`src/rtl/buffer_resultados_if.sv`:
```
// Result-buffer bus: adder-side write strobe/data,
// consumer-side read request and buffer status.
interface buffer_resultados_if #(
  parameter int WIDTH = 8,
  parameter int ADDR  = 2
);
  logic             ENB_IN;
  logic [WIDTH-1:0] Q_IN;
  logic             RCO_IN;
  logic             RD;
  logic [WIDTH:0]   DATA_OUT;
  logic             VALID_OUT;
  logic             EMPTY;
  logic             FULL;
  logic [ADDR:0]    COUNT;
  logic             OVERFLOW;
  logic [7:0]       RCO_CNT;

  modport master (
    output ENB_IN, Q_IN, RCO_IN, RD,
    input  DATA_OUT, VALID_OUT, EMPTY, FULL,
    input  COUNT, OVERFLOW, RCO_CNT
  );

  modport slave (
    input  ENB_IN, Q_IN, RCO_IN, RD,
    output DATA_OUT, VALID_OUT, EMPTY, FULL,
    output COUNT, OVERFLOW, RCO_CNT
  );
endinterface

```
`src/rtl/buffer_resultados.sv`:
```
// First-word-fall-through result FIFO behind the adder,
// with saturating carry count and sticky drop flag.
module buffer_resultados #(
  parameter int WIDTH = 8,
  parameter int DEPTH = 4,
  parameter int ADDR  = 2
) (
  input logic CLK,
  input logic RESET,
  buffer_resultados_if.slave bus
);
  localparam logic [ADDR:0]   FULL_C = (ADDR+1)'(DEPTH);
  localparam logic [ADDR:0]   CNT_1  = (ADDR+1)'(1);
  localparam logic [ADDR-1:0] PTR_1  = ADDR'(1);

  logic [WIDTH:0]    mem [DEPTH];
  logic [ADDR-1:0]   rd_ptr;
  logic [ADDR-1:0]   wr_ptr;
  logic [ADDR:0]     count;
  logic              overflow;
  logic [7:0]        rco_cnt;
  logic              empty;
  logic              full;
  logic              pop;
  logic              push;

  // Handshake qualification: a full buffer still
  // accepts a word when the head leaves the same cycle.
  always_comb begin
    empty = (count == '0);
    full  = (count == FULL_C);
    pop   = bus.RD && !empty;
    push  = bus.ENB_IN && (!full || pop);
  end

  // Storage array; contents need no reset.
  always_ff @(posedge CLK) begin
    if (push) mem[wr_ptr] <= {bus.RCO_IN, bus.Q_IN};
  end

  // Pointers and occupancy.
  always_ff @(posedge CLK) begin
    if (RESET) begin
      rd_ptr <= '0;
      wr_ptr <= '0;
      count  <= '0;
    end else begin
      if (pop)  rd_ptr <= rd_ptr + PTR_1;
      if (push) wr_ptr <= wr_ptr + PTR_1;
      if (push && !pop)      count <= count + CNT_1;
      else if (pop && !push) count <= count - CNT_1;
    end
  end

  // Sticky drop flag and saturating carry counter.
  always_ff @(posedge CLK) begin
    if (RESET) begin
      overflow <= 1'b0;
      rco_cnt  <= '0;
    end else begin
      if (bus.ENB_IN && !push) overflow <= 1'b1;
      if (push && bus.RCO_IN && rco_cnt != 8'hFF)
        rco_cnt <= rco_cnt + 8'd1;
    end
  end

  // Outputs from registered state only.
  always_comb begin
    bus.DATA_OUT  = empty ? '0 : mem[rd_ptr];
    bus.VALID_OUT = !empty;
    bus.EMPTY     = empty;
    bus.FULL      = full;
    bus.COUNT     = count;
    bus.OVERFLOW  = overflow;
    bus.RCO_CNT   = rco_cnt;
  end
endmodule

```
`src/flat_wrapper.sv`:
```
// flat-port wrapper written by rule: the top's interface ports become plain ports
module buffer_resultados_flat 
#(
  parameter int WIDTH = 8,
  parameter int DEPTH = 4,
  parameter int ADDR  = 2
)
  (CLK, RESET, bus_ENB_IN, bus_Q_IN, bus_RCO_IN, bus_RD, bus_DATA_OUT, bus_VALID_OUT, bus_EMPTY, bus_FULL, bus_COUNT, bus_OVERFLOW, bus_RCO_CNT);
  buffer_resultados_if #(.WIDTH(WIDTH), .ADDR(ADDR)) bus_i ();
  input logic CLK;
  input logic RESET;
  input wire logic [$bits(bus_i.ENB_IN)-1:0] bus_ENB_IN;
  input wire logic [$bits(bus_i.Q_IN)-1:0] bus_Q_IN;
  input wire logic [$bits(bus_i.RCO_IN)-1:0] bus_RCO_IN;
  input wire logic [$bits(bus_i.RD)-1:0] bus_RD;
  output wire logic [$bits(bus_i.DATA_OUT)-1:0] bus_DATA_OUT;
  output wire logic [$bits(bus_i.VALID_OUT)-1:0] bus_VALID_OUT;
  output wire logic [$bits(bus_i.EMPTY)-1:0] bus_EMPTY;
  output wire logic [$bits(bus_i.FULL)-1:0] bus_FULL;
  output wire logic [$bits(bus_i.COUNT)-1:0] bus_COUNT;
  output wire logic [$bits(bus_i.OVERFLOW)-1:0] bus_OVERFLOW;
  output wire logic [$bits(bus_i.RCO_CNT)-1:0] bus_RCO_CNT;
  assign bus_i.ENB_IN = bus_ENB_IN;
  assign bus_i.Q_IN = bus_Q_IN;
  assign bus_i.RCO_IN = bus_RCO_IN;
  assign bus_i.RD = bus_RD;
  assign bus_DATA_OUT = bus_i.DATA_OUT;
  assign bus_VALID_OUT = bus_i.VALID_OUT;
  assign bus_EMPTY = bus_i.EMPTY;
  assign bus_FULL = bus_i.FULL;
  assign bus_COUNT = bus_i.COUNT;
  assign bus_OVERFLOW = bus_i.OVERFLOW;
  assign bus_RCO_CNT = bus_i.RCO_CNT;
  buffer_resultados #(.WIDTH(WIDTH), .DEPTH(DEPTH), .ADDR(ADDR)) u_core (.CLK(CLK), .RESET(RESET), .bus(bus_i));
endmodule
```
`config.mk`:
```
export PLATFORM = asap7
export DESIGN_NAME = buffer_resultados_flat
export DESIGN_NICKNAME = d
export VERILOG_FILES = /design/src/rtl/buffer_resultados_if.sv /design/src/rtl/buffer_resultados.sv /design/src/flat_wrapper.sv
export SDC_FILE = /design/constraint.sdc
export NUM_CORES = 1
export LEC_CHECK = 0
export BUFFER_PORTS_ARGS = -buffer_cell BUFx2_ASAP7_75t_R
export CAP_MARGIN = 40
export CORE_ASPECT_RATIO = 0.75
export CORE_MARGIN = 1
export CORE_UTILIZATION = 40
export CORNER = BC
export DETAILED_ROUTE_END_ITERATION = 16
export MAX_ROUTING_LAYER = M5
export SYNTH_ARGS = -nofsm -noshare
export SYNTH_HDL_FRONTEND = slang
export SYNTH_SLANG_ARGS = --single-unit
```
`constraint.sdc`:
```
# times in ps, capacitances in fF
create_clock -name CLK -period 366 [get_ports CLK]
set_input_delay 73.2 -clock CLK [delete_from_list [all_inputs] [get_ports CLK]]
set_output_delay 73.2 -clock CLK [all_outputs]
set_load 10 [all_outputs]
```
After elaboration in Yosys (flattened, before gate mapping). Memory sizes are Yosys's and may differ from the RTL's. A register that Yosys moved wholly into a read port is not among the register bits. Cells that the tools add are included. W data, S select, Z words.

Memories: 1. Memory bits (writable): 36. Output and inout port bits: 24. Register bits: 16. Bits of input ports: 13. Word-level logic and storage cells: 34.

Mux-type cells: 7. Equality and inequality tests: 2. Add/sub/neg operators: 5. Reductions and logical operators: 14.

Memories: u_core.mem (words 4, width 9, rd ports 1, clocked after Yosys merged registers in 1, wr ports 1, RTL line buffer_resultados.sv:16) `logic [WIDTH:0] mem [DEPTH];`.

Operators with widths (count): $mux W9 (1); $add A8 B1 Y8 const B (1); $ne A8 B8 Y1 const B (1); $logic_and A1 B1 Y1 (7); $mux W3 (2); $add A2 B1 Y2 const B (2); $logic_not A1 Y1 (4); $mux W2 (2); $add A3 B1 Y3 const B (1); $eq A3 B3 Y1 const B (1); $logic_not A3 Y1 (1); $sub A3 B1 Y3 const B (1); $mux W1 (2); $reduce_bool A2 Y1 (1); $logic_or A1 B1 Y1 (1).

Logic depth before layout (Yosys ltp). Gate-level depths: netlist (run 1).

Word-level depth: 9. Depth in mapped cells: 7. Mapped depth without buffers: 4.

Least setup slack after synthesis (run 1). Ideal clock, no wire load.

Path type: register -> output. Start: register with a tool-made name. End: output bus_DATA_OUT[5]. Arrival time: 150.7 ps. Data required time: 292.8 ps. Path slack: 142.1 ps. Buffers on the path: 2. Cell stages (with the launch flop): 6. Path through: DFFHQNx1 BUFx2 BUFx2 NAND2x1 OA211x2 OA21x2.

RTL lines: end: declaration (RTL line flat_wrapper.sv:16) `output wire logic [$bits(bus_i.DATA_OUT)-1:0] bus_DATA_OUT;`.

==> results.txt, run 1 <==
----------------------------------------------------
[GRT]
  Wire length of the first global-routing pass ... 1.17 mm
  Vias in the first global route ... 2,413
  Overall overflow remaining after global route ... 0
  Combined global-route utilization of all metal layers ... 8.54%
  Pin count of the biggest net entering global routing ... 37

[Setup path]
  Setup slack of the most critical reg-to-reg path ... 134 ps
  Sort of element at the end of the critical path ... primary output
  Critical setup path kind ... reg2out
  R2R Path Start ... u_core.wr_ptr[1]
  Category of the worst setup path launch point ... register
  Biggest fanout along the worst timing path ... 36
  Worst EP arrival ... 218 ps
  Worst r2r path cells ... 3
  Crit path required time ... 293 ps
  Capture point of the worst reg-to-reg path ... u_core.mem[2][7]

[Power]
  Leakage power total ... 0.0258 µW
  Final Power ... 567 µW
  Power per Cell Area ... 13,300 nW/µm²
  Maximum ir drop on the vdd rail ... 2680 µV

[Placement]
  Weighted congestion at the end of routability-driven global placement ... 0.559
  Count of buffers inserted at the top-level ports ... 36
  Detailed placement HPWL ... 527 µm
  Worst setup timing slack at the placement stage ... 123 ps

[Drt]
  WL/cell ... 1.84 µm
  DR DRC count ... 0
  Violation count after the first detailed-route iteration ... 59
  Routed Wire Length ... 743 µm
  Number of nets with antenna violations after routing ... 0
  Vias per inst ... 6.67
  Pre-Repair DR Iteration Count ... 4
  Via count ... 2,688

[Job]
  Maximum capacitance violations ... 0

[Worst hold path]
  Worst hold-check path type ... reg2reg
  Beginning of the worst hold path ... u_core.bus.RCO_CNT[7]
  Hold Crit Depth ... 1
  Worst Hold Path EP ... u_core.bus.RCO_CNT[7]

[Logic synthesis]
  Post-synthesis sequential area ratio ... 40.4%
  Yosys cell types ... 29
  Post-Synthesis Cells ... 318
  Synth Register Bits ... 54
  Synthesis Warnings ... 1
  Post-synthesis average cell area ... 0.122 µm²
  Synth Cell Area ... 38.9 µm²
  Post-synthesis net count ... 331

[Clock tree]
  Clock tree buffer depth ... 2
  CTS Buf Count ... 5
  Count of instances resized after the clock tree is built ... 0
  Clk root buf ... BUFx4_ASAP7_75t_R
  Clock insertion delay at the later pin of the skew report ... 44 ps
  Setup Fix Bufs, Post-CTS ... 0
  Clk slew on worst S/H paths ... 21 ps
  TritonCTS clock tree ... done
  Number of H-tree branching levels ... 2
  Number of buffers added to fix hold violations after cts ... 0
  TritonCTS Sinks ... 54

[STA]
  Transition at the pin with the smallest max-transition slack ... 120 ps
  Post-route clock period utilization ... 79.7%
  Post-layout minimum cycle time ... 292 ps
  Clock Skew ... 2.93 ps
  Unrepaired setup endpoints after global routing ... false
  Final max-slew violation count ... 0
  Number of hold violations in the final report ... 0
  Worst-case headroom to the max-slew limit ... 62.6%
  Minimum setup slack in the final design ... 74.4 ps
  Count of final setup violators ... 0
  Hold Worst Slack ... 39.0 ps
  Maximum clock frequency ... 3430 MHz
  Sum of negative setup slack ... 0 ps

[Final layout]
  Post-layout net count ... 354
  Share of layout cells above drive strength 1 ... 31.7%
  Utilization after layout ... 44.8%
  Antenna diodes ... 0
  Post-synthesis to final-layout area growth ... 9.10%

[Floorplan]
  Initial core utilization ... 41.0%
  Overall die area ... 141 µm²
  Chip width ... 13.4 µm
  Y dimension of the die ... 10.5 µm
  Ports placed on the boundary ... 37
  Placeable core region ... 94.9 µm²
  Row count ... 31

[Run status]
  Result of the run ... completed

----------------------------------------------------
[report_power, final]
part           internal [µW]  leakage [µW]  total (µW)  switching (µW)
Sequential               283       0.00854         305            21.4
Clock                   41.2      0.000516         112            70.9
Combinational           68.0        0.0167         150            81.8
Total                    393        0.0258         567             174
[worst max-delay path, stage by stage, from the launching register on]
cell	delay, ps
DFFHQNx1_ASAP7_75t_R	38
BUFx3_ASAP7_75t_R	36
NAND2x1_ASAP7_75t_R	12
OA211x2_ASAP7_75t_R	29
OA21x2_ASAP7_75t_R	17
BUFx2_ASAP7_75t_R	25
[routing by layer]
metal | part of all wire (%) | wire, µm | up-vias | GRT usage (%)
M5 | 3.2 | 24 | 0 | 2.05
M2 | 50 | 369 | 1419 | 17.4
M4 | 5.8 | 43 | 36 | 2.01
M7 | 0 | 0 | - | -
M1 | - | - | 1111 | -
M3 | 41 | 305 | 122 | 10.8
M6 | 0 | 0 | 0 | -
[cell usage after synthesis]
library cell | number | area (µm²)
AO21x2_ASAP7_75t_R | 2 | 0.204
OR3x1_ASAP7_75t_R | 6 | 0.525
OA211x2_ASAP7_75t_R | 22 | 2.57
NAND2x1_ASAP7_75t_R | 33 | 2.89
XOR2x2_ASAP7_75t_R | 1 | 0.160
DFFHQNx1_ASAP7_75t_R | 54 | 15.7
NOR3x1_ASAP7_75t_R | 2 | 0.321
OR4x1_ASAP7_75t_R | 3 | 0.306
AND2x2_ASAP7_75t_R | 6 | 0.525
BUFx6f_ASAP7_75t_R | 1 | 0.146
AND3x1_ASAP7_75t_R | 38 | 3.32
BUFx3_ASAP7_75t_R | 5 | 0.437
AO211x2_ASAP7_75t_R | 1 | 0.233
NAND2x2_ASAP7_75t_R | 1 | 0.146
OR5x1_ASAP7_75t_R | 3 | 0.350
BUFx2_ASAP7_75t_R | 15 | 1.09
OAI21x1_ASAP7_75t_R | 1 | 0.117
NAND3x1_ASAP7_75t_R | 1 | 0.160
OR2x2_ASAP7_75t_R | 2 | 0.175
AO31x2_ASAP7_75t_R | 3 | 0.700
AND5x1_ASAP7_75t_R | 1 | 0.117
XNOR2x2_ASAP7_75t_R | 1 | 0.160
AO21x1_ASAP7_75t_R | 34 | 2.97
AOI21x1_ASAP7_75t_R | 4 | 0.467
INVx1_ASAP7_75t_R | 48 | 2.10
OA21x2_ASAP7_75t_R | 22 | 2.25
NOR2x1_ASAP7_75t_R | 5 | 0.437
OR3x2_ASAP7_75t_R | 2 | 0.204
OR2x4_ASAP7_75t_R | 1 | 0.117
[stage by stage]
stage | instance area [µm²] | std cells
after floorplan | 38.9 | 318
after global placement | 41.8 | 396
after detailed placement | 41.8 | 396
after CTS | 42.5 | 403
after global routing | 42.5 | 403
final | 42.5 | 403
[placed cells by master, fill, tap and decap left out, types with 2 or more instances in the layout]
master	Yosys	final
AO21x2_ASAP7_75t_R	2	2
AOI21x1_ASAP7_75t_R	4	4
NAND2x1_ASAP7_75t_R	33	33
INVx1_ASAP7_75t_R	48	48
AND3x1_ASAP7_75t_R	38	38
BUFx2_ASAP7_75t_R	15	36
OA211x2_ASAP7_75t_R	22	22
AND2x2_ASAP7_75t_R	6	6
AO31x2_ASAP7_75t_R	3	3
AO21x1_ASAP7_75t_R	34	34
DFFHQNx1_ASAP7_75t_R	54	54
NOR3x1_ASAP7_75t_R	2	2
NOR2x1_ASAP7_75t_R	5	5
OR3x2_ASAP7_75t_R	2	2
OR2x2_ASAP7_75t_R	2	2
OR3x1_ASAP7_75t_R	6	6
OR5x1_ASAP7_75t_R	3	3
BUFx4_ASAP7_75t_R	0	5
OA21x2_ASAP7_75t_R	22	22
OR4x1_ASAP7_75t_R	3	3
[registers in the layout (all words and copies together), names as in the netlist, named ones only]
register / count
u_core.bus.RCO_CNT: 8
u_core.bus.OVERFLOW: 1
u_core.wr_ptr: 2
u_core.bus.COUNT: 3
u_core.mem: 36
u_core.rd_ptr: 2
[how the worst max path moves through the flow]
stage | start | endpoint | slack (ps)
floorplan | register | bus_DATA_OUT[5] | 142
finish | register | bus_DATA_OUT[3] | 74
global route | register | bus_DATA_OUT[3] | 68
global placement | bus_RD | u_core.wr_ptr[1] | 125
CTS | register | bus_DATA_OUT[5] | 79
detailed placement | bus_RD | u_core.wr_ptr[1] | 123
[layout make-up]
type	instances	area [µm²]
Tap cell	62	1.81
Timing Repair Buffer	37	2.71
Fill cell	511	52.4
Inverter	48	2.10
Clock buffer	6	0.627
Clock inverter	1	0.0729
Multi-Input combinational cell	195	19.4
Sequential cell	54	15.7
[cells by family (layout without fill, tap and decap cells)]
kind of cell,after synthesis,in the layout,synth area share [%]
xor+xnor,2,2,0.824
simple gates,104,104,24.6
flops,54,54,40.4
buf+inv,69,92,9.70
compound gates,89,89,24.4
No activity file was read; power rests on OpenSTA's default activity.
==> run 2: changes to the inputs <==
==> constraint.sdc (replaced) <==
# times in ps, capacitances in fF
create_clock -name CLK -period 260 [get_ports CLK]
set_input_delay 52 -clock CLK [delete_from_list [all_inputs] [get_ports CLK]]
set_output_delay 52 -clock CLK [all_outputs]
set_load 10 [all_outputs]
==> results.txt, run 2 (synthesized netlist as in run 1, its figures left out) <==
----------------------------------------------------
[Floorplan]
  Y dimension of the die ... 10.5 µm (unchanged)
  Initial core utilization ... 41.0% (unchanged)
  Overall die area ... 141 µm² (unchanged)
  Placeable core region ... 94.9 µm² (unchanged)
  Ports placed on the boundary ... 37 (unchanged)
  Chip width ... 13.4 µm (unchanged)
  Row count ... 31 (unchanged)

[Final layout]
  Register containing the most flip-flops in the final layout ... u_core.mem
  Post-layout net count ... 357 (+0.85%)
  Number of standard cells in the layout, taps in and fillers out ... 407 (+0.99%)
  Antenna diodes ... 0 (unchanged)
  Most common library cell in the layout ignoring fill and taps ... DFFHQNx1_ASAP7_75t_R
  Flip-flop count of the largest register, all copies and words added ... 36 (unchanged)
  Post-synthesis to final-layout area growth ... 10.9%
  Share of layout cells above drive strength 1 ... 33.3% (+1.7 points)
  Leading cell types in the layout, fill and taps excluded ... 53 x DFFHQNx1_ASAP7_75t_R, 47 x INVx1_ASAP7_75t_R, 38 x AND3x1_ASAP7_75t_R
  Utilization after layout ... 45.5% (+0.74 points)

[Setup path]
  Biggest fanout along the worst timing path ... 36 (unchanged)
  Critical setup path kind ... reg2out
  Slowest cell on the critical path ... DFFHQNx1_ASAP7_75t_R
  Category of the worst setup path launch point ... register
  Crit path required time ... 208 ps (-85 ps)
  Biggest cell delay along the critical path ... 41 ps (+3 ps)
  Worst EP arrival ... 202 ps (-16 ps)
  Critical path cell sequence ... BUFx10, NAND2x1, OA211x2, OA21x2, BUFx2
  Sort of element at the end of the critical path ... primary output

[Drt]
  Via count ... 2,748 (+2.2%)
  M2 WL ... 369 µm (unchanged)
  Violation count after the first detailed-route iteration ... 86 (+46%)
  Pre-Repair DR Iteration Count ... 2 (-2)
  Routed M3 length ... 302 µm (-0.98%)
  DR DRC count ... 0 (unchanged)
  Number of nets with antenna violations after routing ... 0 (unchanged)
  Length of routed M4 wiring ... 56 µm (+30%)
  Vias per inst ... 6.75 (+1.2%)
  Routed Wire Length ... 754 µm (+1.5%)
  WL/cell ... 1.85 µm (+0.48%)

[STA]
  Final max-slew violation count ... 0 (unchanged)
  Unrepaired setup endpoints after global routing ... false
  Minimum setup slack in the final design ... 5.84 ps (-68.6 ps)
  Transition at the pin with the smallest max-transition slack ... 71.6 ps (-48.0 ps)
  Post-layout minimum cycle time ... 254 ps
  Number of hold violations in the final report ... 0 (unchanged)
  Maximum clock frequency ... 3930 MHz
  Count of final setup violators ... 0 (unchanged)
  Sum of negative setup slack ... 0 ps (unchanged)
  Worst-case headroom to the max-slew limit ... 77.6% (+15 points)
  Post-route clock period utilization ... 97.8%
  Clock Skew ... 2.11 ps (-0.823 ps)

[Power]
  Clock power frac ... 21.3% (+1.5 points)
  Cell internal power dissipation ... 571 µW (+45%)
  Switching power ... 246 µW (+41%)
  Maximum ir drop on the vdd rail ... 3920 µV (+47%)
  Seq pwr share ... 52.6% (-1.2 points)
  Leakage power total ... 0.0267 µW (+3.5%)
  Fraction of power spent switching nets ... 30.1% (-0.58 points)
  Fraction of power consumed by combinational cells ... 26.2% (-0.2 points)
  Power per Cell Area ... 18,900 nW/µm² (+42%)

[GRT]
  Vias in the first global route ... 2,420 (+0.29%)
  GRT busiest layer ... M2
  Pin count of the biggest net entering global routing ... 37 (unchanged)
  M4 track demand over resource in global routing ... 2.03% (+0.028 points)
  Combined global-route utilization of all metal layers ... 8.60% (+0.063 points)
  Overall overflow remaining after global route ... 0 (unchanged)
  Wire length of the first global-routing pass ... 1.20 mm (+2.0%)
  M3 track utilization from global routing ... 10.6% (-0.24 points)
  GR Util M2 ... 18.1% (+0.72 points)

[Placement]
  Weighted congestion at the end of routability-driven global placement ... 0.573 (+2.5%)
  Count of buffers inserted at the top-level ports ... 36 (unchanged)
  Worst setup timing slack at the placement stage ... 46.1 ps (-77.0 ps)
  Detailed placement HPWL ... 546 µm (+3.5%)
  Placed Instances ... 399 (+0.76%)

[Clock tree]
  TritonCTS Sinks ... 54 (unchanged)
  TritonCTS clock tree ... done
  Clk slew on worst S/H paths ... 22 ps (about the same)
  Clock insertion delay at the later pin of the skew report ... 44 ps (about the same)
  Clock tree buffer depth ... 2 (unchanged)
  Clk root buf ... BUFx4_ASAP7_75t_R
  Setup Fix Bufs, Post-CTS ... 0 (unchanged)
  Number of H-tree branching levels ... 2 (unchanged)
  Number of buffers added to fix hold violations after cts ... 0 (unchanged)
  CTS Buf Count ... 5 (unchanged)

[Run status]
  Result of the run ... completed

[Job]
  Maximum capacitance violations ... 0 (unchanged)

[Worst hold path]
  Worst hold-check path type ... in2reg

----------------------------------------------------
[run 2: cell count changes in the layout (fill, tap and decap cells not counted)]
| cell | previous run | this run |
|---|---|---|
| INVx2_ASAP7_75t_R | 0 | 1 |
| NAND3x2_ASAP7_75t_R | 0 | 1 |
| NAND3x1_ASAP7_75t_R | 1 | 0 |
| BUFx4f_ASAP7_75t_R | 1 | 3 |
| BUFx3_ASAP7_75t_R | 1 | 3 |
| BUFx10_ASAP7_75t_R | 0 | 1 |
| INVx1_ASAP7_75t_R | 48 | 47 |
| DFFHQNx1_ASAP7_75t_R | 54 | 53 |
| INVx3_ASAP7_75t_R | 1 | 0 |
| DFFHQNx2_ASAP7_75t_R | 0 | 1 |
[run 2: per-stage QoR]
step           hold slack, ps  total power [µW]  instance area, µm²
2_1_floorplan            37.3               624                38.9
3_3_place_gp             38.7               655                42.1
3_5_place_dp             38.8               654                42.1
4_1_cts                  18.3               819                43.0
5_1_grt                  18.1               841                43.2
6_report                 19.5               817                43.2
[run 2: per-layer routing]
| layer | up-vias | share of wire [%] |
|---|---|---|
| M1 | 1117 | - |
| M2 | 1434 | 49 |
| M3 | 164 | 40 |
| M4 | 33 | 7.4 |
| M5 | 0 | 3.4 |
| M6 | 0 | 0 |
| M7 | - | 0 |
[run 2: area by class of cell]
class | instances | area [µm²]
fillers | 512 | 51.7
inverters | 48 | 2.11
well taps | 62 | 1.81
multi-input cells | 195 | 19.6
flip-flops and latches | 54 | 15.8
clock buffers | 8 | 0.860
repair buffers | 40 | 3.09
[run 2: worst max-delay path, delay by kind of cell, from the launching register on]
family / cells / cell delay (ps)
AO/OA/AOI/OAI: 2 / 44
buffers and inverters: 2 / 48
flip-flops: 1 / 41
AND/OR/NAND/NOR: 1 / 12
[run 2: final timing paths]
kind                                             from                     to  slack [ps]  depth (start not counted)
worst max-delay path                         register        bus_DATA_OUT[0]           6                          5
worst min-delay path                            RESET  u_core.bus.RCO_CNT[7]          20                          2
worst max register to register    u_core.bus.COUNT[2]       u_core.wr_ptr[1]          65                          4
worst min register to register  u_core.bus.RCO_CNT[7]  u_core.bus.RCO_CNT[7]          40                          1
[run 2: power by group through the flow]
stage                     Sequential (µW)  Clock [µW]  Combinational, µW
after CTS                             429         177                213
after global placement                441           0                213
final                                 429         174                214
after floorplan                       437           0                187
after global routing                  432         185                224
after detailed placement              442           0                212
[run 2: timing repair]
| item | 4_1_cts | 5_1_grt |
|---|---|---|
| endpoints found under the setup margin | 9 | 9 |
| endpoints found under the hold margin | 0 | 0 |
| resized for setup | 1 | 3 |
==> run 3: changes to the inputs <==
==> constraint.sdc (replaced) <==
# times in ps, capacitances in fF
create_clock -name CLK -period 210 [get_ports CLK]
set_input_delay 42 -clock CLK [delete_from_list [all_inputs] [get_ports CLK]]
set_output_delay 42 -clock CLK [all_outputs]
set_load 10 [all_outputs]
==> results.txt, run 3 (synthesized netlist as in run 1, its figures left out) <==
----------------------------------------------------
[Clock tree]
  CTS Buf Count ... 5 (unchanged)
  Clock tree buffer depth ... 2 (unchanged)
  Clock insertion delay at the later pin of the skew report ... 45 ps (about the same)
  TritonCTS clock tree ... done
  Clk slew on worst S/H paths ... 22 ps (about the same)
  Clk root buf ... BUFx4_ASAP7_75t_R
  TritonCTS Sinks ... 54 (unchanged)
  Number of H-tree branching levels ... 2 (unchanged)

[Setup path]
  Critical path cell sequence ... BUFx3, OA211x2, OA21x2, BUFx3
  Critical setup path kind ... reg2out
  CP most frequent cell ... BUFx3_ASAP7_75t_R
  Slowest cell on the critical path ... DFFHQNx2_ASAP7_75t_R
  Biggest cell delay along the critical path ... 56 ps (+15 ps)
  Cell family with the largest share of critical-path delay ... flip-flops
  Sort of element at the end of the critical path ... primary output
  Setup slack of the most critical reg-to-reg path ... 5 ps (-60 ps)
  R2R Path Start ... u_core.bus.COUNT[2]
  Worst r2r path cells ... 7 (+3)
  Crit path required time ... 168 ps (-40 ps)
  Category of the worst setup path launch point ... register
  Worst EP arrival ... 190 ps (-12 ps)
  Biggest fanout along the worst timing path ... 10 (-72%)
  Bufs and invs on worst path ... 2 (unchanged)
  Capture point of the worst reg-to-reg path ... u_core.mem[1][3]

[Final layout]
  Leading cell types in the layout, fill and taps excluded ... 52 x DFFHQNx1_ASAP7_75t_R, 46 x INVx1_ASAP7_75t_R, 38 x AND3x1_ASAP7_75t_R
  Share of layout cells above drive strength 1 ... 37.0% (+3.7 points)
  Flip-flop count of the largest register, all copies and words added ... 36 (unchanged)
  Combined area of the multi-input logic cells ... 20.0 µm² (+2.1%)
  Register containing the most flip-flops in the final layout ... u_core.mem
  Post-synthesis to final-layout area growth ... 17.7%
  Most common library cell in the layout ignoring fill and taps ... DFFHQNx1_ASAP7_75t_R
  Sequential cell area ... 15.8 µm² (about the same)
  Number of filler instances in the final layout ... 501 (-2.1%)
  Antenna diodes ... 0 (unchanged)
  Number of standard cells in the layout, taps in and fillers out ... 424 (+4.2%)
  Post-layout net count ... 374 (+4.8%)

[STA]
  Transition at the pin with the smallest max-transition slack ... 69.4 ps (-2.23 ps)
  Unrepaired setup endpoints after global routing ... true
  Worst-case headroom to the max-slew limit ... 78.3% (+0.70 points)
  Post-layout minimum cycle time ... 232 ps
  Hold Worst Slack ... 8.10 ps (-11.4 ps)
  Number of hold violations in the final report ... 0 (unchanged)
  Count of final setup violators ... 9 (+9)
  Post-route clock period utilization ... 111%
  Maximum clock frequency ... 4300 MHz
  Minimum setup slack in the final design ... -22.5 ps (-28.3 ps)
  Sum of negative setup slack ... -183 ps (-183 ps)
  Final max-slew violation count ... 0 (unchanged)
  Clock Skew ... 3.60 ps (+1.49 ps)

[Run status]
  Result of the run ... complete, but fails checks
  Failing checks ... setup timing

[Placement]
  Worst setup timing slack at the placement stage ... 22.4 ps (-23.8 ps)
  Detailed placement HPWL ... 555 µm (+1.6%)
  Count of buffers inserted at the top-level ports ... 36 (unchanged)
  Placed Instances ... 408 (+2.3%)
  Weighted congestion at the end of routability-driven global placement ... 0.542 (-5.4%)

[Power]
  Clock power frac ... 21.9% (+0.6 points)
  Fraction of power spent switching nets ... 29.5% (-0.64 points)
  Cell internal power dissipation ... 740 µW (+30%)
  Fraction of power consumed by combinational cells ... 27.7% (+1.5 points)
  Power per Cell Area ... 22,900 nW/µm² (+21%)
  Maximum ir drop on the vdd rail ... 5170 µV (+32%)
  Seq pwr share ... 50.4% (-2.2 points)
  Switching power ... 310 µW (+26%)
  Leakage power total ... 0.0305 µW (+14%)

[Floorplan]
  Initial core utilization ... 41.0% (unchanged)
  Ports placed on the boundary ... 37 (unchanged)
  Chip width ... 13.4 µm (unchanged)
  Row count ... 31 (unchanged)
  Placeable core region ... 94.9 µm² (unchanged)
  Overall die area ... 141 µm² (unchanged)
  Y dimension of the die ... 10.5 µm (unchanged)

[Worst hold path]
  Worst hold-check path type ... in2reg
  Hold Crit Depth ... 2 (unchanged)
  Worst Hold Path EP ... u_core.bus.COUNT[0]
  Beginning of the worst hold path ... RESET

[Drt]
  Routed Wire Length ... 822 µm (+9.0%)
  WL/cell ... 1.94 µm (+4.6%)
  Vias per inst ... 6.84 (+1.3%)
  Via count ... 2,901 (+5.6%)
  Number of nets with antenna violations after routing ... 0 (unchanged)
  DR DRC count ... 0 (unchanged)
  Violation count after the first detailed-route iteration ... 55 (-36%)
  Pre-Repair DR Iteration Count ... 2 (unchanged)

[GRT]
  Pin count of the biggest net entering global routing ... 19 (-49%)
  Vias in the first global route ... 2,612 (+7.9%)
  Overall overflow remaining after global route ... 0 (unchanged)
  Combined global-route utilization of all metal layers ... 9.24% (+0.64 points)
  Wire length of the first global-routing pass ... 1.28 mm (+6.5%)

[Job]
  Maximum capacitance violations ... 0 (unchanged)

----------------------------------------------------
[run 3: cell count changes in the layout (fill, tap and decap cells not counted), sizes merged]
cell	previous run	this run
NAND3	1	2
BUF	48	64
[run 3: cell type report]
cell class / instances / area share (%)
inverter: 48 / 4.64
timing repair buffer: 56 / 11.4
multi-input combinational: 196 / 43.5
clock buffer: 8 / 2.04
sequential: 54 / 34.4
tap: 62 / 3.94
[run 3: metal layers]
metal	wire (µm)	share of wire, %	track usage, %	vias up
M4	61	7.4	2.20	33
M5	26	3.2	2.02	0
M2	375	46	17.8	1558
M6	0	0	-	0
M1	-	-	-	1152
M3	359	44	12.6	158
M7	0	0	-	-
[run 3: timing repair]
action / CTS / global route
resized for setup: 39 / 9
hold buffers: 0 / 0
setup buffers: 4 / 0
setup endpoints to repair: 12 / 12
pin swaps: 6 / 3
cloned: 3 / 1
[run 3: how the worst max path moves through the flow]
stage                            endpoint  cells after the start  slack, ps      from
after floorplan           bus_DATA_OUT[5]                      5         17  register
after detailed placement  bus_DATA_OUT[8]                      5         22  register
after global placement    bus_DATA_OUT[8]                      5         24  register
after CTS                 bus_DATA_OUT[8]                      4        -21  register
final                     bus_DATA_OUT[8]                      4        -22  register
after global routing      bus_DATA_OUT[8]                      4        -26  register
[run 3: through the flow]
step	util, %	total power [µW]	area [µm²]
global route	48.3	1080	45.8
CTS	47.7	1050	45.3
finish	48.3	1050	45.8
detailed placement	45.1	812	42.8
global placement	45.1	812	42.8
floorplan	-	773	38.9
[run 3: worst register-to-register path: cells and delay by family (launching register included)]
kind | cells | stage delay [ps]
AO/OA/AOI/OAI | 2 | 44
AND/OR/NAND/NOR | 2 | 37
buffers and inverters | 3 | 58
flip-flops | 1 | 57
[run 3: power by group through the flow]
| stage | clock network (µW) | registers [µW] | logic [µW] |
|---|---|---|---|
| after global routing | 241 | 532 | 302 |
| final | 230 | 529 | 290 |
| after floorplan | 0 | 541 | 232 |
| after CTS | 232 | 529 | 285 |
| after global placement | 0 | 545 | 267 |
| after detailed placement | 0 | 545 | 268 |
